### src/rtl/mem_port_arbiter_if.sv
`default_nettype none
// ============================================================================
// Module      : mem_port_arbiter_if
// Description : Requester/memory bundle for the two-way memory port arbiter.
// Revision    : 1.0 - initial release
// ============================================================================
interface mem_port_arbiter_if #(
    parameter int ADDR_W = 16,
    parameter int DATA_W = 16
);
    logic              req0;
    logic              we0;
    logic [ADDR_W-1:0] addr0;
    logic [DATA_W-1:0] wdata0;
    logic              req1;
    logic              we1;
    logic [ADDR_W-1:0] addr1;
    logic [DATA_W-1:0] wdata1;
    logic              ack0;
    logic              ack1;
    logic [DATA_W-1:0] rdata;
    logic              sel;
    logic              mem_en;
    logic              mem_we;
    logic [ADDR_W-1:0] mem_addr;
    logic [DATA_W-1:0] mem_wdata;
    logic [DATA_W-1:0] mem_rdata;
    logic              busy;

    modport slave (
        input  req0, we0, addr0, wdata0, req1, we1, addr1, wdata1, mem_rdata,
        output ack0, ack1, rdata, sel, mem_en, mem_we, mem_addr, mem_wdata, busy
    );

    modport master (
        output req0, we0, addr0, wdata0, req1, we1, addr1, wdata1, mem_rdata,
        input  ack0, ack1, rdata, sel, mem_en, mem_we, mem_addr, mem_wdata, busy
    );
endinterface
`default_nettype wire

### src/rtl/mem_port_arbiter.sv
`default_nettype none
// ============================================================================
// Module      : mem_port_arbiter
// Description : Round-robin arbiter sequencing fixed-latency accesses on a
//               single memory port shared by two requesters.
// Revision    : 1.0 - initial release
// ============================================================================
module mem_port_arbiter #(
    parameter int ADDR_W      = 16,
    parameter int DATA_W      = 16,
    parameter int MEM_LATENCY = 2
) (
    input  wire                 clk,
    input  wire                 reset_n,
    mem_port_arbiter_if.slave   bus
);

    localparam logic [3:0] c_LAST = 4'(MEM_LATENCY - 1);

    typedef enum logic [1:0] {
        S_IDLE   = 2'd0,
        S_ACCESS = 2'd1,
        S_DONE   = 2'd2
    } state_t;

    state_t            r_state;
    logic [3:0]        r_cnt;
    logic              r_last_grant;
    logic              r_sel;
    logic              r_ack0;
    logic              r_ack1;
    logic              r_busy;
    logic              r_mem_en;
    logic              r_mem_we;
    logic [ADDR_W-1:0] r_mem_addr;
    logic [DATA_W-1:0] r_mem_wdata;
    logic [DATA_W-1:0] r_rdata;

    logic              w_grant_valid;
    logic              w_grant_idx;

    // Under contention the side that did not win last time goes first.
    assign w_grant_valid = bus.req0 | bus.req1;
    assign w_grant_idx   = (bus.req0 & bus.req1) ? ~r_last_grant : bus.req1;

    always_ff @(posedge clk or negedge reset_n) begin
        if (!reset_n) begin
            r_state      <= S_IDLE;
            r_cnt        <= 4'd0;
            r_last_grant <= 1'b1;
            r_sel        <= 1'b0;
            r_ack0       <= 1'b0;
            r_ack1       <= 1'b0;
            r_busy       <= 1'b0;
            r_mem_en     <= 1'b0;
            r_mem_we     <= 1'b0;
            r_mem_addr   <= '0;
            r_mem_wdata  <= '0;
            r_rdata      <= '0;
        end else begin
            case (r_state)
                S_IDLE: begin
                    if (w_grant_valid) begin
                        r_sel        <= w_grant_idx;
                        r_last_grant <= w_grant_idx;
                        r_mem_addr   <= w_grant_idx ? bus.addr1  : bus.addr0;
                        r_mem_wdata  <= w_grant_idx ? bus.wdata1 : bus.wdata0;
                        r_mem_we     <= w_grant_idx ? bus.we1    : bus.we0;
                        r_mem_en     <= 1'b1;
                        r_busy       <= 1'b1;
                        r_cnt        <= 4'd0;
                        r_state      <= S_ACCESS;
                    end
                end
                S_ACCESS: begin
                    if (r_cnt == c_LAST) begin
                        r_rdata  <= bus.mem_rdata;
                        r_mem_en <= 1'b0;
                        r_mem_we <= 1'b0;
                        r_ack0   <= ~r_sel;
                        r_ack1   <= r_sel;
                        r_state  <= S_DONE;
                    end else begin
                        r_cnt <= r_cnt + 4'd1;
                    end
                end
                S_DONE: begin
                    r_ack0  <= 1'b0;
                    r_ack1  <= 1'b0;
                    r_busy  <= 1'b0;
                    r_state <= S_IDLE;
                end
                default: begin
                    r_state <= S_IDLE;
                end
            endcase
        end
    end

    assign bus.ack0      = r_ack0;
    assign bus.ack1      = r_ack1;
    assign bus.rdata     = r_rdata;
    assign bus.sel       = r_sel;
    assign bus.mem_en    = r_mem_en;
    assign bus.mem_we    = r_mem_we;
    assign bus.mem_addr  = r_mem_addr;
    assign bus.mem_wdata = r_mem_wdata;
    assign bus.busy      = r_busy;

endmodule
`default_nettype wire
### src/flat_wrapper.sv
// flat-port wrapper written by rule: the top's interface ports become plain ports
module mem_port_arbiter_flat 
#(
    parameter int ADDR_W      = 16,
    parameter int DATA_W      = 16,
    parameter int MEM_LATENCY = 2
)
  (clk, reset_n, bus_req0, bus_we0, bus_addr0, bus_wdata0, bus_req1, bus_we1, bus_addr1, bus_wdata1, bus_mem_rdata, bus_ack0, bus_ack1, bus_rdata, bus_sel, bus_mem_en, bus_mem_we, bus_mem_addr, bus_mem_wdata, bus_busy);
  mem_port_arbiter_if #(.ADDR_W(ADDR_W), .DATA_W(DATA_W)) bus_i ();
  input  wire clk;
  input  wire reset_n;
  input wire logic [$bits(bus_i.req0)-1:0] bus_req0;
  input wire logic [$bits(bus_i.we0)-1:0] bus_we0;
  input wire logic [$bits(bus_i.addr0)-1:0] bus_addr0;
  input wire logic [$bits(bus_i.wdata0)-1:0] bus_wdata0;
  input wire logic [$bits(bus_i.req1)-1:0] bus_req1;
  input wire logic [$bits(bus_i.we1)-1:0] bus_we1;
  input wire logic [$bits(bus_i.addr1)-1:0] bus_addr1;
  input wire logic [$bits(bus_i.wdata1)-1:0] bus_wdata1;
  input wire logic [$bits(bus_i.mem_rdata)-1:0] bus_mem_rdata;
  output wire logic [$bits(bus_i.ack0)-1:0] bus_ack0;
  output wire logic [$bits(bus_i.ack1)-1:0] bus_ack1;
  output wire logic [$bits(bus_i.rdata)-1:0] bus_rdata;
  output wire logic [$bits(bus_i.sel)-1:0] bus_sel;
  output wire logic [$bits(bus_i.mem_en)-1:0] bus_mem_en;
  output wire logic [$bits(bus_i.mem_we)-1:0] bus_mem_we;
  output wire logic [$bits(bus_i.mem_addr)-1:0] bus_mem_addr;
  output wire logic [$bits(bus_i.mem_wdata)-1:0] bus_mem_wdata;
  output wire logic [$bits(bus_i.busy)-1:0] bus_busy;
  assign bus_i.req0 = bus_req0;
  assign bus_i.we0 = bus_we0;
  assign bus_i.addr0 = bus_addr0;
  assign bus_i.wdata0 = bus_wdata0;
  assign bus_i.req1 = bus_req1;
  assign bus_i.we1 = bus_we1;
  assign bus_i.addr1 = bus_addr1;
  assign bus_i.wdata1 = bus_wdata1;
  assign bus_i.mem_rdata = bus_mem_rdata;
  assign bus_ack0 = bus_i.ack0;
  assign bus_ack1 = bus_i.ack1;
  assign bus_rdata = bus_i.rdata;
  assign bus_sel = bus_i.sel;
  assign bus_mem_en = bus_i.mem_en;
  assign bus_mem_we = bus_i.mem_we;
  assign bus_mem_addr = bus_i.mem_addr;
  assign bus_mem_wdata = bus_i.mem_wdata;
  assign bus_busy = bus_i.busy;
  mem_port_arbiter #(.ADDR_W(ADDR_W), .DATA_W(DATA_W), .MEM_LATENCY(MEM_LATENCY)) u_core (.clk(clk), .reset_n(reset_n), .bus(bus_i));
endmodule
### config.mk
export PLATFORM = ihp-sg13g2
export DESIGN_NAME = mem_port_arbiter_flat
export DESIGN_NICKNAME = d
export VERILOG_FILES = /design/src/rtl/mem_port_arbiter_if.sv /design/src/rtl/mem_port_arbiter.sv /design/src/flat_wrapper.sv
export SDC_FILE = /design/constraint.sdc
export NUM_CORES = 1
export LEC_CHECK = 0
export ABC_AREA = 1
export BUFFER_PORTS_ARGS = -buffer_cell sg13g2_buf_2
export CAP_MARGIN = 20
export CORE_ASPECT_RATIO = 1.2
export CORE_UTILIZATION = 35
export CTS_BUF_LIST = sg13g2_buf_16
export DETAILED_ROUTE_END_ITERATION = 8
export HOLD_SLACK_MARGIN = 0.08
export PLACE_DENSITY = 0.61
export SLEW_MARGIN = 10
export SYNTH_ARGS = -nofsm -noshare
export SYNTH_HDL_FRONTEND = slang
export SYNTH_SLANG_ARGS = --single-unit
### constraint.sdc
create_clock -name clk -period 1.2 [get_ports clk]
set_input_delay 0 -clock clk [delete_from_list [all_inputs] [get_ports clk]]
set_output_delay 0 -clock clk [all_outputs]
set_load 0.05 [all_outputs]
==> Word-level counts from Yosys, hierarchy flattened <==
Cells that the tools add are included.
{ "op_classes": {"addsub": 1, "eq_ne": 6, "mux": 20, "n_bitwise": 4, "reduce_logical": 11} }
{ "ops": {"columns": ["operator", "count"], "rows": [
  ["$mux 16", 2],
  ["$pmux 1 s2", 5],
  ["$reduce_and 2->1", 5],
  ["$mux 4", 2],
  ["$pmux 4 s2", 1],
  ["$mux 1", 7],
  ["$reduce_and 3->1", 2],
  ["$reduce_bool 2->1", 3],
  ["$add 4x1->4 const B", 1],
  ["$eq 4x1->1 const B", 1],
  ["$mux 2", 2],
  ["$ne 2x1->1 const B", 2],
  ["$pmux 2 s2", 1],
  ["$eq 2x1->1 const B", 1],
  ["$eq 2x2->1 const B", 1],
  ["$logic_not 2->1", 1],
  ["$ne 2x2->1 const B", 1],
  ["$not 1->1", 2],
  ["$and 1x1->1", 1],
  ["$or 1x1->1", 1]
]} }
{ "word_totals": {"register_bits": 61, "in_bits": 86, "out_inout_bits": 54, "elab_cells": 54} }

==> Logic depth before layout (Yosys ltp) <==
Gate-level depths: netlist of run 1.
{ "depth": {"word_depth": 5, "mapped_depth": 7, "ltp_nobuf": 7} }

==> Worst setup path after synthesis of run 1 <==
Ideal clock, no wire load.
{ "synth_path": {"kind": "flip-flop to flip-flop", "start": "register u_core.r_state[0]", "end": "register u_core.r_rdata[2], in the netlist u_core.bus.rdata[2]", "setup_ps": 124, "arrival_time_ps": 692, "required_ps": 1076, "path_slack_ps": 384, "path_stages_with_launch": 8, "path_buffers": 2, "period_less_slack_ps": 816, "path_cell_list": "dfrbpq_1 -> inv_1 -> nor2_2 -> nand3_1 -> buf_4 -> buf_4 -> nand2_1 -> o21ai_1"} }
{ "synth_via": {"elab_chain_len": 2} }
{ "synth_lines": {"columns": ["item", "line", "rtl"], "rows": [
  ["start, declared", "mem_port_arbiter.sv:26", "state_t r_state;"],
  ["start signal, assigned", "mem_port_arbiter.sv:48", "r_state <= S_IDLE;"],
  ["start signal, assigned", "mem_port_arbiter.sv:72", "r_state <= S_ACCESS;"],
  ["start signal, assigned", "mem_port_arbiter.sv:82", "r_state <= S_DONE;"],
  ["$eq 2x1->1", "mem_port_arbiter.sv:61", "case (r_state)"],
  ["$reduce_and 2->1 (no source line)", null, null],
  ["end signal, assigned", "mem_port_arbiter.sv:77", "r_rdata <= bus.mem_rdata;"],
  ["end, declared", "mem_port_arbiter.sv:37", "logic [DATA_W-1:0] r_rdata;"]
]} }
Every way passes these cells.
A chain may end at the register's enable or synchronous reset.

==> Final worst setup path of run 1 <==
{ "layout_path": {"start": "register u_core.r_state[0]", "end": "register u_core.r_mem_wdata[9], in the netlist u_core.bus.mem_wdata[9]"} }
{ "layout_via": {"elab_chain_len": 2} }
{ "layout_lines": {"columns": ["item", "line", "rtl"], "rows": [
  ["$logic_not 2->1", "mem_port_arbiter.sv:61", null],
  ["$reduce_and 2->1 (no source line)", null, null],
  ["end signal, assigned", "mem_port_arbiter.sv:67", "r_mem_wdata <= w_grant_idx ? bus.wdata1 : bus.wdata0;"],
  ["end, declared", "mem_port_arbiter.sv:36", "logic [DATA_W-1:0] r_mem_wdata;"]
]} }
Every way passes these cells.

==> impl_metrics.yaml, run 1 <==
layout:
  post-route-util: 0.5823
  syn2layout_area_growth_pct: 63.51
  insertedDiodeCount: 0
  final_nets: 734
  drive_gt1_frac: 0.2666
detailed_routing:
  viasPerCell: 5.015
  metal2Wirelength_um: 8168
  drt_iter0_drc: 124
  drt.antenna.violating_nets: 0
  dr_wl_metal3_um: 6174
  drc: 0
  dr_total_vias: 3255
  drtPass1Iterations: 4
  routed_wl_um: 14800
  routedWlPerCell_um: 22.81
  top_layer: "Metal4"
  wl_metal4_um: 459
cts:
  clk_pin_slew_ps: 20
  ctsRootBufferMaster: "buf_16"
  clk_latency_ps: 210
  cts_buffers: 17
  htree_levels: 4
  cts_tree: "built"
  cts_buffer_depth: 2
  clock-sinks: 61
sta:
  drv_fanout: 1
  period_share: 0.9344
  slew_headroom: 0.9091
  hold_viol: 0
  rsz0062_at_grt: "false"
  finalSetupViolCount: 0
  fin_ws_ps: 78.71
  slew_violations: 0
  fin_crit_ps: 1121
  fin_setup_tns_ps: 0
  finalClockSkew_ps: 2.556
  max_freq_mhz: 891.8
  worstMarginPinSlew_ps: 227.9
setup_path:
  r2r-start: "u_core.r_state[0]$_DFFE_PN0P_"
  end_kind: "flip-flop"
  r2r_slack_ps: 80
  cp_max_fo: 6
  rr_endpoint: "u_core.bus.mem_wdata[9]$_DFFE_PN0P_"
  arrival_ps: 1210
  cp_data_required_time_ps: 1290
  startpoint_type: "flip-flop"
  crit_type: "flip-flop to flip-flop"
  r2r_cells: 6
min_path:
  hp-class: "primary input to flip-flop"
  holdPathStages: 5
  hold_path_end: "u_core.bus.mem_addr[7]$_DFFE_PN0P_"
  worstHoldStart: "bus_addr1[7]"
yosys:
  synth_largest_area_cell: "dfrbpq_1"
  yosysSeqAreaShare: 0.5375
  yosysMostFrequentCell: "nand2_1"
  synth_area_per_cell_sq_um: 14.40
  synth_ff_type: "dfrbpq_1"
  yosysTopAreaCellShare: 0.5375
  syn_inst: 386
  synth.distinct_cells: 15
  yosysWarnings: 1
  ys_top_cells_by_area: "dfrbpq_1, nand2_1, nand3_1"
  synthesis.area_sq_mm: 0.005559
  yosys-top-cells-count: "nand2_1, nand3_1, dfrbpq_1, inv_1, nand2b_1"
  syn_nets: 472
  ys_ff_latch: 61
placed_design:
  place.gp.congestion: 0.5447
  io_buffers: 139
  pre_cts_ws_ps: 176.9
  dpl.hpwl_um: 10500
global_route:
  track_usage: 0.07725
  grt_pass1_vias: 3381
  antenna_found_initial: 0
  grt_max_degree: 17
  grt_overflow: 0
  grt_pass1_wl_um: 22620
floorplanning:
  tapCellCount: 0
  fp.coreArea_sq_mm: 0.01561
  start_util: 0.3561
  dieWidth_um: 150.1
  fp.dieH_um: 173.1
  ioPinCount: 140
  num_rows: 36
  die-area_sq_mm: 0.02597
flow_run:
  drv_cap: 0
power:
  power.total_mw: 11.36
  p_leak_nw: 494.8
  powerDensity_mw_per_mm2: 1249
  ir_drop_uv: 21050
outcome:
  outcome: "finished, violations left"
  violations: "max-fanout violations"
==> cell usage in the layout (no fill, tap or decap) <==
cell type,instances
a21oi_1,2
o21ai_1,20
buf_2,148
buf_4,1
nand2_1,98
buf_16,17
a21o_1,1
inv_1,60
dlygate4sd3_1,79
nor2_2,2
buf_8,2
dfrbpq_1,61
nor2b_2,1
nand3_1,75
nand2b_1,36
nor2_1,6
nor2b_1,2
nand2_2,2
buf_1,36
==> where the power goes <==
group / internal (mW) / total (mW) / switching (mW)
registers: 4.15 / 4.51 / 0.359
clock network: 2.05 / 2.78 / 0.735
logic: 1.36 / 4.07 / 2.71
==> registers in the layout, indices dropped and copies added (netlist names) <==
register and count:
u_core.bus.ack0 1, u_core.bus.ack1 1, u_core.bus.busy 1, u_core.bus.mem_addr 16, u_core.bus.mem_en 1, u_core.bus.mem_wdata 16, u_core.bus.mem_we 1, u_core.bus.rdata 16
u_core.bus.sel 1, u_core.r_cnt 4, u_core.r_last_grant 1, u_core.r_state 2
==> what timing repair did <==
item / in CTS / in global routing
gates resized for setup: 0 / 2
endpoints found under the setup margin: 0 / 1
endpoints found under the hold margin: 51 / 0
hold buffers: 79 / 0
setup buffers: 0 / 2
==> layout make-up <==
cell class / count / area (sq um)
Fill cell: 816 / 6521
Sequential cell: 61 / 2988
Timing Repair Buffer: 266 / 2956
Multi-Input combinational cell: 245 / 2048
Clock buffer: 17 / 771.1
Inverter: 57 / 310.3
Clock inverter: 3 / 16.33
==> critical path, stage by stage (launching register included) <==
cell and delay [ps]:
dfrbpq_1 190, nor2_2 70, nor2b_2 110, buf_2 110
nand3_1 90, dlygate4sd3_1 390, nand2_1 30
==> worst max path at each step <==
stage | startpoint | endpoint | slack, ps | depth (start not counted)
global placement | u_core.r_state[1]$_DFFE_PN0P_ | u_core.bus.mem_wdata[5]$_DFFE_PN0P_ | 200 | 6
finish | u_core.r_state[0]$_DFFE_PN0P_ | u_core.bus.mem_wdata[9]$_DFFE_PN0P_ | 80 | 6
floorplan | u_core.r_state[0]$_DFFE_PN0P_ | u_core.bus.rdata[2]$_DFFE_PN0P_ | 380 | 7
global route | u_core.r_state[0]$_DFFE_PN0P_ | u_core.bus.mem_wdata[9]$_DFFE_PN0P_ | 9 | 6
CTS | u_core.r_last_grant$_DFFE_PN1P_ | u_core.bus.mem_wdata[9]$_DFFE_PN0P_ | 30 | 8
detailed placement | u_core.r_state[1]$_DFFE_PN0P_ | u_core.bus.mem_wdata[5]$_DFFE_PN0P_ | 180 | 6
==> metal layers <==
| metal | vias to the layer above | GRT usage |
|---|---|---|
| Metal5 | - | 0 |
| Metal4 | 0 | 0.002193 |
| Metal3 | 69 | 0.1152 |
| Metal2 | 1410 | 0.1992 |
| Metal1 | 1776 | - |
==> logic make-up (layout without fill, tap and decap cells) <==
kind of cell           after synthesis  in the layout  synth area share
AND/OR/NAND/NOR                    222            222            0.3290
buffers and inverters               80            343           0.09530
flip-flops                          61             61            0.5375
AO/OA/AOI/OAI                       23             23           0.03819
==> through the flow <==
stage	instance area (sq um)	instances	hold slack [ps]
2_1_floorplan	5559	386	97.01
3_3_place_gp	6991	548	178.0
3_5_place_dp	6991	548	179.2
4_1_cts	9068	647	83.56
5_1_grt	9090	649	107.4
6_report	9090	649	91.22
Power figures use the tool's default switching activity.
==> run 2: changes to the inputs <==
--- a/config.mk
+++ b/config.mk
@@ -12,9 +12,11 @@
 export CORE_UTILIZATION = 35
 export CTS_BUF_LIST = sg13g2_buf_16
 export DETAILED_ROUTE_END_ITERATION = 8
+export GPL_TIMING_DRIVEN = 0
 export HOLD_SLACK_MARGIN = 0.08
+export MAX_ROUTING_LAYER = Metal4
 export PLACE_DENSITY = 0.61
-export SLEW_MARGIN = 10
+export SLEW_MARGIN = 5
 export SYNTH_ARGS = -nofsm -noshare
 export SYNTH_HDL_FRONTEND = slang
 export SYNTH_SLANG_ARGS = --single-unit
==> run 2 against run 1 <==
- design area grew 0.86%
- sequential power hardly changed
- die area stayed put
- critical endpoint is now u_core.bus.mem_wdata[14]$_DFFE_PN0P_
- total power rose by 2.3%
- combinational power increased by 6.9%
- non-clock buffer count up 8
- critical path type is now primary input to flip-flop
- global-route usage up 4.0 points
- sequential cell count stayed put
- via count increased by 3.7%
- the flow still finishes with violations (max-fanout violations)
==> impl_metrics.yaml, run 2 (synthesis gave the netlist of run 1 again) <==
setup_path:
  rr_endpoint: "u_core.bus.rdata[3]$_DFFE_PN0P_"
  r2r-start: "u_core.r_state[0]$_DFFE_PN0P_"
  crit_start: "bus_req0"
  r2r_slack_ps: 120
  cp_max_fo: 8
  r2r_cells: 9
  arrival_ps: 1180
  cp_data_required_time_ps: 1300
  end_kind: "flip-flop"
  startpoint_type: "primary input"
  crit_type: "primary input to flip-flop"
floorplanning:
  dieWidth_um: 150.1
  fp.coreArea_sq_mm: 0.01561
  fp.dieH_um: 173.1
  num_rows: 36
  ioPinCount: 140
  die-area_sq_mm: 0.02597
  tapCellCount: 0
  start_util: 0.3561
global_route:
  metal4_usage: 0
  grt_overflow: 0
  grt_max_degree: 17
  antenna_found_initial: 0
  grt_use_metal3: 0.1212
  grt_pass1_vias: 3435
  grt.busiest_layer: "Metal2"
  grt_pass1_wl_um: 24590
  track_usage: 0.1169
  use_metal2: 0.2286
detailed_routing:
  drt_iter0_drc: 128
  viasPerCell: 5.135
  drc: 0
  routed_wl_um: 16650
  drtPass1Iterations: 4
  drt.antenna.violating_nets: 0
  dr_total_vias: 3374
  routedWlPerCell_um: 25.34
placed_design:
  io_buffers: 138
  place.gp.congestion: 0.6605
  dpl.hpwl_um: 11940
  placed_area_sq_mm: 0.007051
  dpl.cell_count: 557
layout:
  fin_area_sq_mm: 0.009168
  instances_no_fill: 657
  layout_common_cells: "buf_2, nand2_1, dlygate4sd3_1, nand3_1, inv_1"
  nFillCells: 836
  seqCellArea_sq_mm: 0.002992
  drive_gt1_frac: 0.2801
  final_nets: 742
  final_common_cell: "buf_2"
  insertedDiodeCount: 0
  post-route-util: 0.5873
  syn2layout_area_growth_pct: 64.92
  multi_input_area_sq_mm: 0.002045
sta:
  fin_crit_ps: 1085
  max_freq_mhz: 921.3
  finalSetupViolCount: 0
  worstMarginPinSlew_ps: 248.8
  finalClockSkew_ps: 17.69
  slew_violations: 0
  hold_viol: 0
  period_share: 0.9045
  fin_setup_tns_ps: 0
  rsz0062_at_grt: "false"
  slew_headroom: 0.9008
  drv_fanout: 1
cts:
  clk_latency_ps: 220
  ctsRootBufferMaster: "buf_16"
  clock-sinks: 61
  cts_buffer_depth: 2
  clk_pin_slew_ps: 20
  cts_tree: "built"
  htree_levels: 4
  cts_buffers: 17
power:
  ir_drop_uv: 15100
  power.total_mw: 11.62
  p_leak_nw: 485.5
  powerDensity_mw_per_mm2: 1267
outcome:
  violations: "max-fanout violations"
  outcome: "finished, violations left"
min_path:
  hold_path_end: "u_core.bus.mem_addr[8]$_DFFE_PN0P_"
  worstHoldStart: "bus_addr1[8]"
  holdPathStages: 5
  hp-class: "primary input to flip-flop"
flow_run:
  drv_cap: 0
[run 2: cell type report]
class / count / share of cell area
Clock buffer: 17 / 0.08411
Inverter: 57 / 0.03384
Buffer: 23 / 0.02395
Sequential cell: 61 / 0.3263
Multi-Input combinational cell: 245 / 0.2230
Clock inverter: 3 / 0.001781
Timing Repair Buffer: 251 / 0.3069
[run 2: worst max path at each step]
stage                                           endpoint  slack, ps
global route             u_core.bus.rdata[9]$_DFFE_PN0P_        0.3
floorplan                u_core.bus.rdata[2]$_DFFE_PN0P_        380
finish              u_core.bus.mem_wdata[14]$_DFFE_PN0P_        110
global placement     u_core.bus.mem_wdata[2]$_DFFE_PN0P_        160
CTS                      u_core.bus.rdata[9]$_DFFE_PN0P_          1
detailed placement   u_core.bus.mem_wdata[7]$_DFFE_PN0P_       -120
[run 2: stage by stage]
step / setup slack (ps) / hold slack (ps)
floorplan: 384.4 / 97.01
global placement: 160.5 / 179.3
detailed placement: -123.6 / 181.3
CTS: 1.440 / 81.08
global route: 0.2636 / 102.4
finish: 114.6 / 87.82
[run 2: worst max-delay path, stage by stage]
cell and delay [ps]:
dlygate4sd3_1 350, buf_2 100, nand2_2 130, nand2_2 90, buf_2 120, buf_1 180
nand2b_1 100, nand3_1 50, nand2_1 40
[run 2: per-layer routing]
metal	vias to the layer above	routed length (um)
Metal1	1796	-
Metal2	1531	9679
Metal3	47	6722
Metal4	0	248
Metal5	-	0
[run 2: what timing repair did]
item | 4_1_cts | 5_1_grt
hold buffers | 73 | 3
gates resized for setup | 7 | 11
setup buffers | 0 | 4
endpoints found under the setup margin | 34 | 37
gates cloned | 0 | 0
endpoints found under the hold margin | 50 | 2
pin swaps | 1 | 3
[run 2: report_power, final]
group	internal (mW)	switching, mW
sequential	4.15	0.328
combinational	1.48	2.87
clock	2.04	0.739
==> run 3: changes to the inputs <==
--- a/config.mk
+++ b/config.mk
@@ -9,13 +9,13 @@
 export BUFFER_PORTS_ARGS = -buffer_cell sg13g2_buf_2
 export CAP_MARGIN = 20
 export CORE_ASPECT_RATIO = 1.2
-export CORE_UTILIZATION = 35
+export CORE_UTILIZATION = 40
 export CTS_BUF_LIST = sg13g2_buf_16
 export DETAILED_ROUTE_END_ITERATION = 8
 export GPL_TIMING_DRIVEN = 0
 export HOLD_SLACK_MARGIN = 0.08
 export MAX_ROUTING_LAYER = Metal4
-export PLACE_DENSITY = 0.61
+export PLACE_DENSITY = 0.68
 export SLEW_MARGIN = 5
 export SYNTH_ARGS = -nofsm -noshare
 export SYNTH_HDL_FRONTEND = slang
==> run 3 against run 2 <==
- the run still ends with max-fanout violations unresolved
- critical path depth shrank 1
- design area is essentially flat
- cell count fell by 0.30%
- worst setup slack got worse by 78 ps
- clock skew shrank 15 ps
- critical endpoint is now u_core.bus.mem_we$_DFFE_PN0P_
==> impl_metrics.yaml, run 3 (synthesis gave the netlist of run 1 again) <==
sta:
  drv_fanout: 1
  period_share: 0.9694
  finalSetupViolCount: 0
  slew_violations: 0
  fin_crit_ps: 1163
  max_freq_mhz: 859.6
  finalClockSkew_ps: 3.129
  worstMarginPinSlew_ps: 247.1
  hold_viol: 0
  hold_ws_ps: 88.35
  slew_headroom: 0.9015
setup_path:
  crit_type: "primary input to flip-flop"
  cp_max_fo: 7
  end_kind: "flip-flop"
  r2r-start: "u_core.r_state[0]$_DFFE_PN0P_"
  rr_endpoint: "u_core.bus.rdata[12]$_DFFE_PN0P_"
  r2r_cells: 8
  cp_data_required_time_ps: 1290
  startpoint_type: "primary input"
  arrival_ps: 1250
  r2r_slack_ps: 120
  crit_start: "bus_req0"
outcome:
  violations: "max-fanout violations"
  outcome: "finished, violations left"
detailed_routing:
  drc: 0
  viasPerCell: 5.321
  dr_wl_metal3_um: 6452
  wl_metal4_um: 1042
  drt_iter0_drc: 278
  routedWlPerCell_um: 25.63
  dr_total_vias: 3485
  routed_wl_um: 16790
  drtPass1Iterations: 4
  drt.antenna.violating_nets: 0
  metal2Wirelength_um: 9291
layout:
  insertedDiodeCount: 0
  layout_common_cells: "buf_2, nand2_1, dlygate4sd3_1, nand3_1"
  fin_area_sq_mm: 0.009174
  nFillCells: 600
  instances_no_fill: 655
  syn2layout_area_growth_pct: 65.01
  drive_gt1_frac: 0.2809
  final_common_cell: "buf_2"
  final_nets: 740
  post-route-util: 0.6871
floorplanning:
  dieWidth_um: 142.6
  tapCellCount: 0
  fp.coreArea_sq_mm: 0.01335
  start_util: 0.4164
  num_rows: 33
  die-area_sq_mm: 0.02341
  fp.dieH_um: 164.1
  ioPinCount: 140
placed_design:
  dpl.cell_count: 556
  io_buffers: 138
  place.gp.congestion: 0.6679
  dpl.hpwl_um: 11220
  placed_area_sq_mm: 0.007044
cts:
  clk_latency_ps: 210
  cts_tree: "built"
  ctsRootBufferMaster: "buf_16"
  cts_buffers: 17
  clock-sinks: 61
  htree_levels: 4
  cts_buffer_depth: 2
  clk_pin_slew_ps: 20
global_route:
  grt_pass1_vias: 3471
  grt_pass1_wl_um: 25190
  antenna_found_initial: 0
  grt_overflow: 0
  grt_max_degree: 17
  track_usage: 0.1366
min_path:
  holdPathStages: 5
  worstHoldStart: "bus_wdata1[5]"
  hold_path_end: "u_core.bus.mem_wdata[5]$_DFFE_PN0P_"
  hp-class: "primary input to flip-flop"
power:
  power.total_mw: 11.62
  powerDensity_mw_per_mm2: 1267
  power_frac_seq: 0.385
  power.share.clock: 0.241
  internal_power_mw: 7.691
  combPwrFrac: 0.374
  p_switching_mw: 3.929
  power_switching_share: 0.3381
  ir_drop_uv: 15520
  p_leak_nw: 357.0
flow_run:
  drv_cap: 0
[run 3: cell types whose count changed in the layout (fill, tap and decap cells not counted), sizes merged]
cell	change
dlygate4sd3	+1
buf	-3
[run 3: per-layer routing]
metal,global-route usage,part of all wire
Metal5,-,0
Metal4,0.001382,0.062
Metal3,0.1347,0.38
Metal2,0.2744,0.55
[run 3: worst max path at each step]
stage / to / slack [ps]
floorplan: u_core.bus.rdata[2]$_DFFE_PN0P_ / 380
global placement: u_core.bus.mem_wdata[3]$_DFFE_PN0P_ / 180
detailed placement: u_core.bus.mem_wdata[6]$_DFFE_PN0P_ / -130
CTS: u_core.bus.mem_we$_DFFE_PN0P_ / 5
global route: u_core.r_last_grant$_DFFE_PN1P_ / -20
finish: u_core.bus.mem_we$_DFFE_PN0P_ / 40
[run 3: through the flow]
stage                     setup TNS (ps)  setup slack (ps)
final                                  0             36.73
after CTS                              0             5.085
after detailed placement           -2757            -131.0
after floorplan                        0             384.4
after global placement                 0             184.6
after global routing              -24.93            -18.78
[run 3: area by class of cell]
| class | count | area, sq um | share of cell area |
|---|---|---|---|
| flip-flops and latches | 61 | 2990 | 0.3259 |
| multi-input cells | 245 | 2045 | 0.2229 |
| repair buffers | 249 | 2807 | 0.3060 |
| clock inverters | 3 | 16.33 | 0.001780 |
| clock buffers | 17 | 771.1 | 0.08406 |
| plain buffers | 23 | 234.1 | 0.02551 |
| inverters | 57 | 310.3 | 0.03382 |
[run 3: power groups by stage]
stage | clock network, mW | registers (mW) | logic, mW
finish | 2.80 | 4.48 | 4.35
global route | 2.93 | 4.56 | 4.70
CTS | 2.82 | 4.46 | 4.25
detailed placement | 0 | 4.46 | 4.06
global placement | 0 | 4.46 | 3.85
floorplan | 0 | 5.84 | 1.30
[run 3: timing repair]
| item | CTS | global route |
|---|---|---|
| cloned | 0 | 0 |
| setup buffers | 0 | 2 |
| endpoints found under the hold margin | 50 | 1 |
| endpoints found under the setup margin | 33 | 34 |
| pin swaps | 0 | 2 |
| resized for setup | 7 | 12 |
| hold buffers | 76 | 1 |
[run 3: worst max-delay path: stages]
cell and delay [ps]:
dlygate4sd3_1 390, buf_2 110, nand2_2 90, nand2_2 110, nand2b_1 70, nand3_1 70
dlygate4sd3_1 390, nand2_1 40
